<file path="src/rtl/lab3_mem_line_unpacker_pkg.sv">
// Shared types and constants for the lab3 memory line unpacker and the
// cache read path.
//   - Fixed geometry: a 128-bit line holds four 32-bit words, and a word
//     index within a line is 2 bits wide.
//   - Declares the unpacker FSM state type.
//   - Provides a helper that advances a word index with wrap 3 -> 0.
// No ports (package).
package lab3_mem_pkg;

  localparam int LINE_NBITS     = 128;
  localparam int WORD_NBITS     = 32;
  localparam int WORDS_PER_LINE = 4;
  localparam int WORD_IDX_NBITS = 2;

  typedef enum logic [0:0] {
    UNPK_IDLE = 1'b0,
    UNPK_SEND = 1'b1
  } unpk_state_t;

  typedef logic [31:0]  word_t;
  typedef logic [127:0] line_t;
  typedef logic [1:0]   widx_t;

  // Next word index within a line.
  // The 2-bit arithmetic wraps from 3 back to 0, which gives the
  // critical-word-first ordering.
  function automatic widx_t widx_next(input widx_t idx);
    return idx + 2'd1;
  endfunction

endpackage

</file>
<file path="src/rtl/lab3_mem_line_unpacker_if.sv">
// Stream bundle for the line unpacker. It carries two handshakes.
//
// Line request (producer -> unpacker):
//   in_val, in_rdy, in_line, in_offset
//
// Word response (unpacker -> consumer):
//   out_val, out_rdy, out_word, out_idx, out_last
//
// Modports:
//   master - environment side. It drives the line request and out_rdy.
//   slave  - unpacker side. It drives in_rdy and the word response.
interface lab3_mem_line_unpacker_if;
  import lab3_mem_pkg::*;

  logic  in_val;
  logic  in_rdy;
  line_t in_line;
  widx_t in_offset;
  logic  out_val;
  logic  out_rdy;
  word_t out_word;
  widx_t out_idx;
  logic  out_last;

  modport master (
    output in_val, in_line, in_offset, out_rdy,
    input  in_rdy, out_val, out_word, out_idx, out_last
  );

  modport slave (
    input  in_val, in_line, in_offset, out_rdy,
    output in_rdy, out_val, out_word, out_idx, out_last
  );

endinterface

</file>
<file path="src/rtl/lab3_mem_line_unpacker_wordsel.sv">
// lab3_mem_WordSel: purely combinational 4:1 word mux.
// Also used by the cache read path.
// Ports:
//   line - 128-bit cache line; word i occupies bits [32i+31:32i]
//   idx  - word index, 0..3
//   word - the selected 32-bit word
module lab3_mem_WordSel
  import lab3_mem_pkg::*;
(
  input  line_t line,
  input  widx_t idx,
  output word_t word
);

  // Select one word of the line by index.
  always_comb begin
    word = 32'd0;
    case (idx)
      2'd0:    word = line[31:0];
      2'd1:    word = line[63:32];
      2'd2:    word = line[95:64];
      2'd3:    word = line[127:96];
      default: word = 32'd0;
    endcase
  end

endmodule

</file>
<file path="src/rtl/lab3_mem_line_unpacker.sv">
// lab3_mem_line_unpacker: accepts one 128-bit line and emits its four
// 32-bit words serially. Emission starts at in_offset and wraps modulo 4
// (critical word first).
//
// Ports:
//   clk     - clock, rising edge
//   reset_n - asynchronous active-low reset
//   bus     - lab3_mem_line_unpacker_if.slave, carrying:
//               line request:  in_val / in_rdy / in_line / in_offset
//               word response: out_val / out_rdy / out_word / out_idx / out_last
//
// Compile-time option LAB3_MEM_LINE_UNPACKER_BACK2BACK_EN:
//   When defined, a new line may be accepted in the same cycle as the
//   final beat, so lines stream with no bubble.
//   When undefined, in_rdy is high only in IDLE, leaving one idle cycle
//   between lines.
//
// All word-side outputs come straight from flops, so there is no
// combinational path from in_* to out_*. Those outputs are loaded with the
// value of the beat that will be presented in the next cycle.
module lab3_mem_line_unpacker
  import lab3_mem_pkg::*;
(
  input  logic                      clk,
  input  logic                      reset_n,
  lab3_mem_line_unpacker_if.slave   bus
);

  unpk_state_t state;
  unpk_state_t state_nxt;
  line_t       line_reg;
  line_t       line_nxt;
  widx_t       idx_reg;
  widx_t       idx_nxt;
  logic [1:0]  cnt_reg;
  logic [1:0]  cnt_nxt;

  // armed stays low until the first clock after reset release.
  // This keeps in_rdy low while reset is asserted, even though the state
  // register already reads IDLE.
  logic        armed;

  logic        in_rdy;
  logic        fire_in;
  logic        fire_out;

  logic        out_val_reg;
  word_t       out_word_reg;
  widx_t       out_idx_reg;
  logic        out_last_reg;

  logic        out_val_nxt;
  word_t       out_word_nxt;
  widx_t       out_idx_nxt;
  logic        out_last_nxt;
  word_t       sel_word;

  // Word that will be presented next cycle, taken from the next-state line and index.
  lab3_mem_WordSel u_wordsel (
    .line (line_nxt),
    .idx  (idx_nxt),
    .word (sel_word)
  );

`ifdef LAB3_MEM_LINE_UNPACKER_BACK2BACK_EN
  // Ready in IDLE, or on a final beat that is being consumed this cycle.
  assign in_rdy = (state == UNPK_IDLE) ? armed : (out_last_reg & bus.out_rdy);
`else
  // Ready only in IDLE.
  assign in_rdy = (state == UNPK_IDLE) ? armed : 1'b0;
`endif

  assign fire_in  = bus.in_val & in_rdy;
  assign fire_out = out_val_reg & bus.out_rdy;

  // State register.
  always_ff @(posedge clk or negedge reset_n) begin
    if (!reset_n) begin
      state <= UNPK_IDLE;
    end else begin
      state <= state_nxt;
    end
  end

  // Next-state and datapath-next logic.
  always_comb begin
    state_nxt = state;
    line_nxt  = line_reg;
    idx_nxt   = idx_reg;
    cnt_nxt   = cnt_reg;
    case (state)
      UNPK_IDLE: begin
        if (fire_in) begin
          state_nxt = UNPK_SEND;
          line_nxt  = bus.in_line;
          idx_nxt   = bus.in_offset;
          cnt_nxt   = 2'd0;
        end else begin
          state_nxt = UNPK_IDLE;
        end
      end
      UNPK_SEND: begin
        if (fire_out && out_last_reg) begin
          if (fire_in) begin
            // Back-to-back: the next line replaces the one just finished.
            state_nxt = UNPK_SEND;
            line_nxt  = bus.in_line;
            idx_nxt   = bus.in_offset;
            cnt_nxt   = 2'd0;
          end else begin
            state_nxt = UNPK_IDLE;
            idx_nxt   = widx_next(idx_reg);
            cnt_nxt   = cnt_reg + 2'd1;
          end
        end else if (fire_out) begin
          state_nxt = UNPK_SEND;
          idx_nxt   = widx_next(idx_reg);
          cnt_nxt   = cnt_reg + 2'd1;
        end else begin
          state_nxt = UNPK_SEND;
        end
      end
      default: begin
        state_nxt = UNPK_IDLE;
      end
    endcase
  end

  // Next output values.
  // In IDLE, the word and index outputs hold their previous values.
  always_comb begin
    out_val_nxt  = 1'b0;
    out_word_nxt = out_word_reg;
    out_idx_nxt  = out_idx_reg;
    out_last_nxt = 1'b0;
    if (state_nxt == UNPK_SEND) begin
      out_val_nxt  = 1'b1;
      out_word_nxt = sel_word;
      out_idx_nxt  = idx_nxt;
      out_last_nxt = (cnt_nxt == 2'd3);
    end else begin
      out_val_nxt  = 1'b0;
      out_last_nxt = 1'b0;
    end
  end

  // Datapath registers: line, index, beat count, and ready arm.
  always_ff @(posedge clk or negedge reset_n) begin
    if (!reset_n) begin
      line_reg <= 128'd0;
      idx_reg  <= 2'd0;
      cnt_reg  <= 2'd0;
      armed    <= 1'b0;
    end else begin
      line_reg <= line_nxt;
      idx_reg  <= idx_nxt;
      cnt_reg  <= cnt_nxt;
      armed    <= 1'b1;
    end
  end

  // Output registers.
  // Reset clears them immediately, so no partial line survives a reset.
  always_ff @(posedge clk or negedge reset_n) begin
    if (!reset_n) begin
      out_val_reg  <= 1'b0;
      out_word_reg <= 32'd0;
      out_idx_reg  <= 2'd0;
      out_last_reg <= 1'b0;
    end else begin
      out_val_reg  <= out_val_nxt;
      out_word_reg <= out_word_nxt;
      out_idx_reg  <= out_idx_nxt;
      out_last_reg <= out_last_nxt;
    end
  end

  assign bus.in_rdy   = in_rdy;
  assign bus.out_val  = out_val_reg;
  assign bus.out_word = out_word_reg;
  assign bus.out_idx  = out_idx_reg;
  assign bus.out_last = out_last_reg;

endmodule

</file>
<file path="src/flat_wrapper.sv">
// flat-port wrapper written by rule: the top's interface ports become plain ports
module lab3_mem_line_unpacker_flat import lab3_mem_pkg::*;
  (clk, reset_n, bus_in_val, bus_in_line, bus_in_offset, bus_out_rdy, bus_in_rdy, bus_out_val, bus_out_word, bus_out_idx, bus_out_last);
  lab3_mem_line_unpacker_if bus_i ();
  input  logic clk;
  input  logic reset_n;
  input wire logic [$bits(bus_i.in_val)-1:0] bus_in_val;
  input wire logic [$bits(bus_i.in_line)-1:0] bus_in_line;
  input wire logic [$bits(bus_i.in_offset)-1:0] bus_in_offset;
  input wire logic [$bits(bus_i.out_rdy)-1:0] bus_out_rdy;
  output wire logic [$bits(bus_i.in_rdy)-1:0] bus_in_rdy;
  output wire logic [$bits(bus_i.out_val)-1:0] bus_out_val;
  output wire logic [$bits(bus_i.out_word)-1:0] bus_out_word;
  output wire logic [$bits(bus_i.out_idx)-1:0] bus_out_idx;
  output wire logic [$bits(bus_i.out_last)-1:0] bus_out_last;
  assign bus_i.in_val = bus_in_val;
  assign bus_i.in_line = bus_in_line;
  assign bus_i.in_offset = bus_in_offset;
  assign bus_i.out_rdy = bus_out_rdy;
  assign bus_in_rdy = bus_i.in_rdy;
  assign bus_out_val = bus_i.out_val;
  assign bus_out_word = bus_i.out_word;
  assign bus_out_idx = bus_i.out_idx;
  assign bus_out_last = bus_i.out_last;
  lab3_mem_line_unpacker u_core (.clk(clk), .reset_n(reset_n), .bus(bus_i));
endmodule
</file>
<file path="config.mk">
export PLATFORM = ihp-sg13g2
export DESIGN_NAME = lab3_mem_line_unpacker_flat
export DESIGN_NICKNAME = d
export VERILOG_FILES = /design/src/rtl/lab3_mem_line_unpacker_pkg.sv /design/src/rtl/lab3_mem_line_unpacker_if.sv /design/src/rtl/lab3_mem_line_unpacker_wordsel.sv /design/src/rtl/lab3_mem_line_unpacker.sv /design/src/flat_wrapper.sv
export SDC_FILE = /design/constraint.sdc
export NUM_CORES = 1
export LEC_CHECK = 0
export BUFFER_PORTS_ARGS = -buffer_cell sg13g2_buf_2
export CAP_MARGIN = 20
export CORE_ASPECT_RATIO = 1.2
export CORE_MARGIN = 30
export CORE_UTILIZATION = 59
export DETAILED_ROUTE_END_ITERATION = 7
export PLACE_DENSITY = 0.88
export REMOVE_ABC_BUFFERS = 1
export SYNTH_ARGS = -nofsm -noshare
export SYNTH_HDL_FRONTEND = slang
export SYNTH_HIERARCHICAL = 1
export SYNTH_SLANG_ARGS = --single-unit
</file>
<file path="constraint.sdc">
create_clock -name clk -period 3.7 [get_ports clk]
set_input_delay 0.555 -clock clk [delete_from_list [all_inputs] [get_ports clk]]
set_output_delay 0.555 -clock clk [all_outputs]
set_load 0.01 [all_outputs]
</file>
* Word-level counts from Yosys, hierarchy flattened
Cells that the tools add are included.
Storage, ports and cells: bits in registers 170, bits in latches 0, RAM bits 0, ROM bits 0, input port bits 134, output and inout bits 37, word-level logic and storage cells 40, memories kept 0
Operators by class: add/sub/neg operators 2, $mul 0, div/mod/pow operators 0, order comparisons 0, equal/unequal tests 4, shift operators 0, muxes and demuxes 20, bitwise logic cells 3, reduce and logical (&&, ||, !) cells 2
Operators with widths (count):
- $mux W128 | 2
- $pmux W128 S2 | 1
- $pmux W32 S4 | 1
- $mux W2 | 8
- $pmux W2 S2 | 2
- $eq A2 B2 Y1 const B | 3
- $mux W1 | 5
- $add A2 B1 Y2 const B | 2
- $and A1 B1 Y1 | 2
- $eq A2 B1 Y1 const B | 1
- $logic_not A2 Y1 | 1
- $pmux W1 S2 | 1
- $logic_and A1 B1 Y1 | 1
- $not A1 Y1 | 1

* Logic depth before layout (Yosys ltp)
Gate-level depths: netlist of run 1.
depth in word-level cells 7, gate-level depth with buffers 9, depth with buffers taken out 5

* Cells and area by module
The synthesis of run 1 kept the hierarchy.
By module, submodules not included:
- lab3_mem_line_unpacker | times used 1, cells an instance 380, area an instance 12187.3 µm², seq. area each 8279.1 µm²
- lab3_mem_WordSel | times used 1, cells an instance 40, area an instance 1453.3 µm², seq. area each 0.0 µm²

* Least setup slack after synthesis of run 1
Ideal clock, no wire load.
path kind input to register, start point input bus_in_val, end point register u_core.out_word_reg[10], in the netlist u_core/bus.out_word[10], setup time 0.122 ns, arrival time 1.567 ns, required time 3.578 ns, slack 2.011 ns, stages on the path 7, buffers on the path 3, cell sequence and2_1 -> buf_8 -> a221oi_1 -> buf_16 -> buf_16 -> mux4_1 -> mux2_1
On the way: word-level cells in the longest chain between the ends 6, elaborated cells between the ends (all ways) 16, classes of those cells 3 x eq/ne; 11 x mux; 1 x bitwise; 1 x reduce/logical
Ends and longest elaborated chain:
- start, declared | RTL line flat_wrapper.sv:7 | input wire logic [$bits(bus_i.in_val)-1:0] bus_in_val;
- $and A1 B1 Y1 (*) | RTL line lab3_mem_line_unpacker.sv:73 | assign fire_in = bus.in_val & in_rdy;
- $mux W2 | RTL line lab3_mem_line_unpacker.sv:104 | if (fire_in) begin
- $mux W2 | RTL line lab3_mem_line_unpacker.sv:103 | if (fire_out && out_last_reg) begin
- $pmux W2 S2 (*) | RTL line lab3_mem_line_unpacker.sv:91 | case (state)
- via u_core.idx_nxt[0] | RTL line lab3_mem_line_unpacker.sv:34 | widx_t idx_nxt;
- $eq A2 B2 Y1, or another cell as far along | RTL line lab3_mem_line_unpacker_wordsel.sv:18 | case (idx)
- $pmux W32 S4 (*) | RTL line lab3_mem_line_unpacker_wordsel.sv:18
- via u_core.sel_word[10] | RTL line lab3_mem_line_unpacker.sv:56 | word_t sel_word;
- end signal, assigned | RTL line lab3_mem_line_unpacker.sv:172 | out_word_reg <= out_word_nxt;
- end, declared | RTL line lab3_mem_line_unpacker.sv:48 | word_t out_word_reg;
The timed path passes the listed nets; every way through them passes the cells marked *. A chain may end at the register's enable or synchronous reset.

* Worst setup path in the final report of run 1
start point register u_core.out_val_reg, in the netlist u_core/bus.out_val, end point register u_core.out_word_reg[27], in the netlist u_core/bus.out_word[27]
On the way: elaborated cells between the ends (all ways) 14, classes of those cells 3 x eq/ne; 8 x mux; 1 x bitwise; 2 x reduce/logical
RTL lines:
- start, declared | RTL line lab3_mem_line_unpacker.sv:47 | logic out_val_reg;
- start signal, assigned | RTL line lab3_mem_line_unpacker.sv:171 | out_val_reg <= out_val_nxt;
- $and A1 B1 Y1 | RTL line lab3_mem_line_unpacker.sv:74 | assign fire_out = out_val_reg & bus.out_rdy;
- $logic_and A1 B1 Y1 | RTL line lab3_mem_line_unpacker.sv:103
- $mux W128 | RTL line lab3_mem_line_unpacker.sv:103
- $pmux W128 S2 | RTL line lab3_mem_line_unpacker.sv:91
- via u_core.line_nxt[91] | RTL line lab3_mem_line_unpacker.sv:32 | line_t line_nxt;
- $pmux W32 S4 | RTL line lab3_mem_line_unpacker_wordsel.sv:18
- via u_core.sel_word[27] | RTL line lab3_mem_line_unpacker.sv:56
The timed path passes the listed nets, and every way through them passes these cells.

==> impl_metrics.ini, run 1 <==
[clocking]
cts.sinks = 169
path_clk_slew_ns = 0.02
clockRootBuffer = buf_8
cts_tree = done
numCtsBuffers = 49
worstSkewPairLatency_ns = 0.37
post_cts_resized = 0
hold_buffers = 0
cts_buffer_depth = 3
cts_setup_buffers = 0
cts-htree-levels = 5

[routing]
drcViolationCount = 0
firstDrtPassIters = 4
drt-total-wl_mm = 26.2
num_vias = 4414
wl_metal3_mm = 11.3
wl_metal4_um = 399
vias_per_cell = 6.44
wl_per_cell_um = 38.3
routedLengthmetal2_mm = 14.5
drt_iter0_markers = 141
ant_nets = 0

[global_routing]
grt_pass1_wl_mm = 38.9
use_metal3 = 0.119
busiest_layer = Metal2
use_metal4 = 0.000293
first_global_vias = 4990
grtUsagemetal2 = 0.200
grt_usage = 0.0777
grt_max_degree = 17
grt-ovfl-total = 0
antenna_found_initial = 0

[placed_design]
gp_congestion = 0.558
port_buffers = 170
dpl-instance-area_um2 = 14900
hpwl_mm = 20.5

[pwr]
pwr-share-clk = 0.234
total_power_uw = 8010
combPwrFrac = 0.272
ir_worst_vdd_uv = 5980
seq_power_share = 0.494
p_int_uw = 6440
p_per_area_nw_per_um2 = 486
leakage_uw = 0.570
swShare = 0.197
p_switching_uw = 1580

[yosys]
yosysWarnings = 5
synth_compound_area_frac = 0.00771
synth-simple-area-share = 0.00918
avgSynthCellArea_um2 = 32.5
ys_seq_area_frac = 0.607
synth_comb_area_leader = multiplexers
synthDistinctLibCells = 23
synth_cells = 420
synthMuxAreaShare = 0.320
ys_seq_elements = 169
synth_xor_area_frac = 0
syn_area_um2 = 13600

[cells_and_area]
nets = 812
syn_to_final_growth_pct = 20.8
fin_area_um2 = 16500
drive_above_1_share = 0.473
final_util = 0.717
antennaDiodeCount = 0
largest_register_ffs = 128
fill_cells = 854

[critical_path]
cp.arrival_ns = 2.44
cp-end-kind = flip-flop
cp-start-kind = flip-flop
timing.critical_path.from = u_core/bus.out_val
worstReg2RegStart = u_core/bus.out_val
crit_cells = 10
regToRegEndpoint = u_core/bus.out_word[27]
crit_chain = buf_1 -> nor2b_2 -> and2_1 -> buf_1 -> buf_1 -> buf_1 -> buf_1 -> mux2_2 -> mux4_1 -> mux2_1
crit_family = buffers and inverters
critPathBufInv = 5
reg2reg_slack_ns = 1.50
critPathMostFrequentCell = buf_1
crit_path_top_delay_cell = buf_1
reg2regPathDepth = 10
crit_type = reg2reg
crit_fanout = 8
worstPathRequired_ns = 3.94
cp-endpoint = u_core/bus.out_word[27]
cpPeakStageDelay_ns = 0.26

[sta]
rsz0062_at_grt = false
final.setup.tns_ns = 0
fmax_ghz = 0.454
fin_worst_skew_ns = 0.00383
tightest_slew_ns = 0.827
setup_viol_count_final = 0
hold_violations = 0
drv_fanout = 1
period_minus_slack_ns = 2.20
fin_crit_sh = 0.595
slew_violations = 0
slew_headroom = 0.670

[die]
io_pins = 171
die-area_um2 = 45000
die_x_um = 199
coreArea_um2 = 23000
tapcell.inserted = 0
row_count = 44
die_y_um = 227
start_util = 0.593

[run_status]
violations = max-fanout violations
status = complete, but fails checks

[flow_run]
drv_cap = 0

[worst_hold_path]
worst_hold_path_type = reg2reg
Yosys cell counts:
| cell type | number | share of area |
|---|---|---|
| mux4_1 | 32 | 0.089 |
| mux2_2 | 100 | 0.15 |
| and3_1 | 1 | 0.00093 |
| nand2b_1 | 1 | 0.00067 |
| buf_4 | 3 | 0.0032 |
| a21oi_1 | 3 | 0.0020 |
| a21o_1 | 2 | 0.0019 |
| nor2b_1 | 1 | 0.00067 |
| nand2_1 | 4 | 0.0021 |
| nor2b_2 | 1 | 0.00093 |
| tiehi | 1 | 0.00053 |
| dfrbpq_1 | 169 | 0.61 |
| and2_1 | 3 | 0.0020 |
| buf_16 | 6 | 0.020 |
| buf_2 | 1 | 0.00067 |
| a221oi_1 | 1 | 0.0011 |
| nand3_1 | 2 | 0.0013 |
| inv_1 | 3 | 0.0012 |
| mux2_1 | 63 | 0.084 |
| o21ai_1 | 3 | 0.0020 |
| a22oi_1 | 1 | 0.00080 |
| nor2_1 | 1 | 0.00053 |
| buf_8 | 18 | 0.031 |
worst min-delay path by stage:
stage                                 start                  end  slack (ns)  cells after the start
after CTS                 u_core/cnt_reg[1]  u_core/bus.out_last        0.30                      1
after global routing      u_core/cnt_reg[1]  u_core/bus.out_last        0.31                      1
after detailed placement  u_core/cnt_reg[1]  u_core/bus.out_last        0.29                      1
final                     u_core/cnt_reg[1]  u_core/bus.out_last        0.31                      1
after floorplan           u_core/cnt_reg[1]    u_core/cnt_reg[1]        0.27                      1
after global placement    u_core/cnt_reg[1]    u_core/cnt_reg[1]        0.28                      1
final cells by class:
class / count / area, um^2 / area share
Clock buffer: 49 / 1500 / 0.0913
Clock inverter: 9 / 49.0 / 0.00297
Inverter: 3 / 16.3 / 0.000991
Multi-Input combinational cell: 219 / 4590 / 0.278
Sequential cell: 169 / 8280 / 0.502
Tie cell: 1 / 7.26 / 0.000440
Timing Repair Buffer: 235 / 2030 / 0.123
power groups by stage:
stage,Clock [uW],Sequential (uW),Combinational (uW)
final,1870,3960,2180
after global routing,1970,4020,2340
after CTS,1890,3970,2200
after detailed placement,0,3980,2190
after global placement,0,3960,2110
after floorplan,0,3940,1960
per-stage QoR:
stage	instances	hold WS [ns]	setup WS [ns]
6_report	685	0.307	1.50
5_1_grt	685	0.309	1.35
4_1_cts	685	0.302	1.48
3_5_place_dp	627	0.294	1.32
3_3_place_gp	627	0.283	1.39
2_1_floorplan	392	0.268	-2.87
cells by family after synthesis:
kind of cell / after synthesis
AOI/OAI and AO/OA: 10
DFF: 169
muxes: 195
and+or+nand+nor: 14
buffers and inverters: 31
other: 1
layout by cell type (no fill, tap or decap):
cell / count
a21o_1: 2
a21oi_1: 3
a221oi_1: 1
a22oi_1: 1
and2_1: 3
and3_1: 1
buf_1: 61
buf_16: 16
buf_2: 172
buf_4: 2
buf_8: 33
dfrbpq_1: 169
inv_1: 12
mux2_1: 63
mux2_2: 100
mux4_1: 32
nand2_1: 4
nand2b_1: 1
nand3_1: 2
nor2_1: 1
nor2b_1: 1
nor2b_2: 1
o21ai_1: 3
tiehi: 1
routing by layer:
metal,up-vias,share of wire
Metal1,2252,-
Metal2,2097,0.55
Metal3,65,0.43
Metal4,0,0.015
Metal5,-,0
Note: power is estimated with default switching activity, not from simulation.
==> inputs of run 2 (changes only) <==
CORE_UTILIZATION = 49   (was 59)
PLACE_DENSITY = 0.77   (was 0.88)
clock period = 1.8 ns   (was 3.7 ns; I/O delays follow)
==> run 2 against run 1 <==
The run still ends with max-fanout violations unresolved. Non-clock buffer count is 9 higher. Combinational power is 110% higher. Flip-flop and latch count stayed put. Critical path type unchanged. Largest cell class unchanged.
==> impl_metrics.ini, run 2 (synthesis gave the netlist of run 1 again) <==
[routing]
routedLengthmetal2_mm = 14.7
vias_per_cell = 6.29
drt_iter0_markers = 205
ant_nets = 0
drt-total-wl_mm = 27.1
drcViolationCount = 0
wl_metal3_mm = 12.2
wl_per_cell_um = 39.1
wl_metal4_um = 195
firstDrtPassIters = 6
num_vias = 4362

[flow_run]
drv_cap = 0

[sta]
setup_viol_count_final = 0
tightest_slew_ns = 0.325
slew_headroom = 0.870
slew_violations = 0
drv_fanout = 1
rsz0062_at_grt = false
period_minus_slack_ns = 1.68
fin_crit_sh = 0.931
fmax_ghz = 0.597
final.setup.tns_ns = 0
fin_worst_skew_ns = 0.0119
holdWs_ns = 0.104
hold_violations = 0

[critical_path]
timing.critical_path.from = u_core/armed
worstReg2RegStart = u_core/armed
reg2reg_slack_ns = 0.12
cp.arrival_ns = 1.92
crit_chain = nor2b_2 -> and2_1 -> buf_8 -> buf_2 -> buf_1 -> mux2_2 -> mux4_1 -> mux2_1
cp-end-kind = flip-flop
regToRegEndpoint = u_core/bus.out_word[31]
reg2regPathDepth = 8
cp-start-kind = flip-flop
cpPeakStageDelay_ns = 0.23
crit_fanout = 8
cp-endpoint = u_core/bus.out_word[31]
crit_path_top_delay_cell = mux2_2
worstPathRequired_ns = 2.05
crit_type = reg2reg

[clocking]
hold_buffers = 0
post_cts_resized = 0
cts_tree = done
cts_setup_buffers = 0
clockRootBuffer = buf_8
worstSkewPairLatency_ns = 0.38
cts_buffer_depth = 3
cts-htree-levels = 5
cts.sinks = 169
numCtsBuffers = 49
path_clk_slew_ns = 0.03

[placed_design]
placed_cells = 636
hpwl_mm = 21.2
dpl-instance-area_um2 = 15100
gp_congestion = 0.573
port_buffers = 170

[global_routing]
grt_max_degree = 17
antenna_found_initial = 0
grt_usage = 0.0709
grt_pass1_wl_mm = 40.1
grt-ovfl-total = 0
first_global_vias = 5166

[pwr]
total_power_uw = 16600
leakage_uw = 0.825
p_per_area_nw_per_um2 = 995
ir_worst_vdd_uv = 13500

[cells_and_area]
antennaDiodeCount = 0
multi_input_area_um2 = 4590
fill_cells = 1300
largest_register_ffs = 128
final_common_cell = buf_2
final_cells = 694
fin_area_um2 = 16700
seqCellArea_um2 = 8280
nets = 821
final_cell_mix = 187 x buf_2, 169 x dfrbpq_1, 100 x mux2_2
drive_above_1_share = 0.500
syn_to_final_growth_pct = 22.4

[worst_hold_path]
worst_hold_path_type = in2reg

[die]
die-area_um2 = 51500
die_x_um = 212
coreArea_um2 = 27500
tapcell.inserted = 0
row_count = 48
io_pins = 171
die_y_um = 243
start_util = 0.496

[run_status]
status = complete, but fails checks
violations = max-fanout violations
[run 2: worst min path at each step]
stage                     endpoint               from  cells past startpoint
2_1_floorplan    u_core/cnt_reg[1]  u_core/cnt_reg[1]                      1
4_1_cts        u_core/line_reg[59]    bus_in_line[59]                      2
3_5_place_dp   u_core/bus.out_last  u_core/cnt_reg[1]                      1
6_report       u_core/line_reg[48]    bus_in_line[48]                      2
5_1_grt        u_core/line_reg[38]    bus_in_line[38]                      2
3_3_place_gp     u_core/cnt_reg[1]  u_core/cnt_reg[1]                      1
[run 2: cell type report]
class                   count  share of cell area
clock buffers              49              0.0901
clock inverters             9             0.00293
inverters                   3            0.000978
multi-input cells         219               0.275
flip-flops and latches    169               0.496
tie cells                   1            0.000435
repair buffers            244               0.135
[run 2: critical path, delay by kind of cell (launching register included)]
| family | cells | cell delay (ns) |
|---|---|---|
| buffers and inverters | 3 | 0.46 |
| AND/OR/NAND/NOR | 2 | 0.36 |
| flip-flops | 1 | 0.20 |
| multiplexers | 3 | 0.53 |
[run 2: report_power, final]
group | switching (uW) | internal (uW) | total, uW
logic | 1640 | 2980 | 4620
registers | 424 | 7710 | 8130
clock network | 1210 | 2650 | 3860
[run 2: per-stage QoR]
step | worst slack [ns] | util
after floorplan | -4.58 | -
after global placement | 0.214 | 0.550
after detailed placement | 0.137 | 0.550
after CTS | 0.138 | 0.607
after global routing | 0.00121 | 0.607
final | 0.124 | 0.607
[run 2: metal layers]
layer | up-vias | share of wire | global-route usage
Metal5 | - | 0 | 0
Metal4 | 0 | 0.0072 | 0
Metal3 | 47 | 0.45 | 0.116
Metal2 | 2040 | 0.54 | 0.174
Metal1 | 2275 | - | -
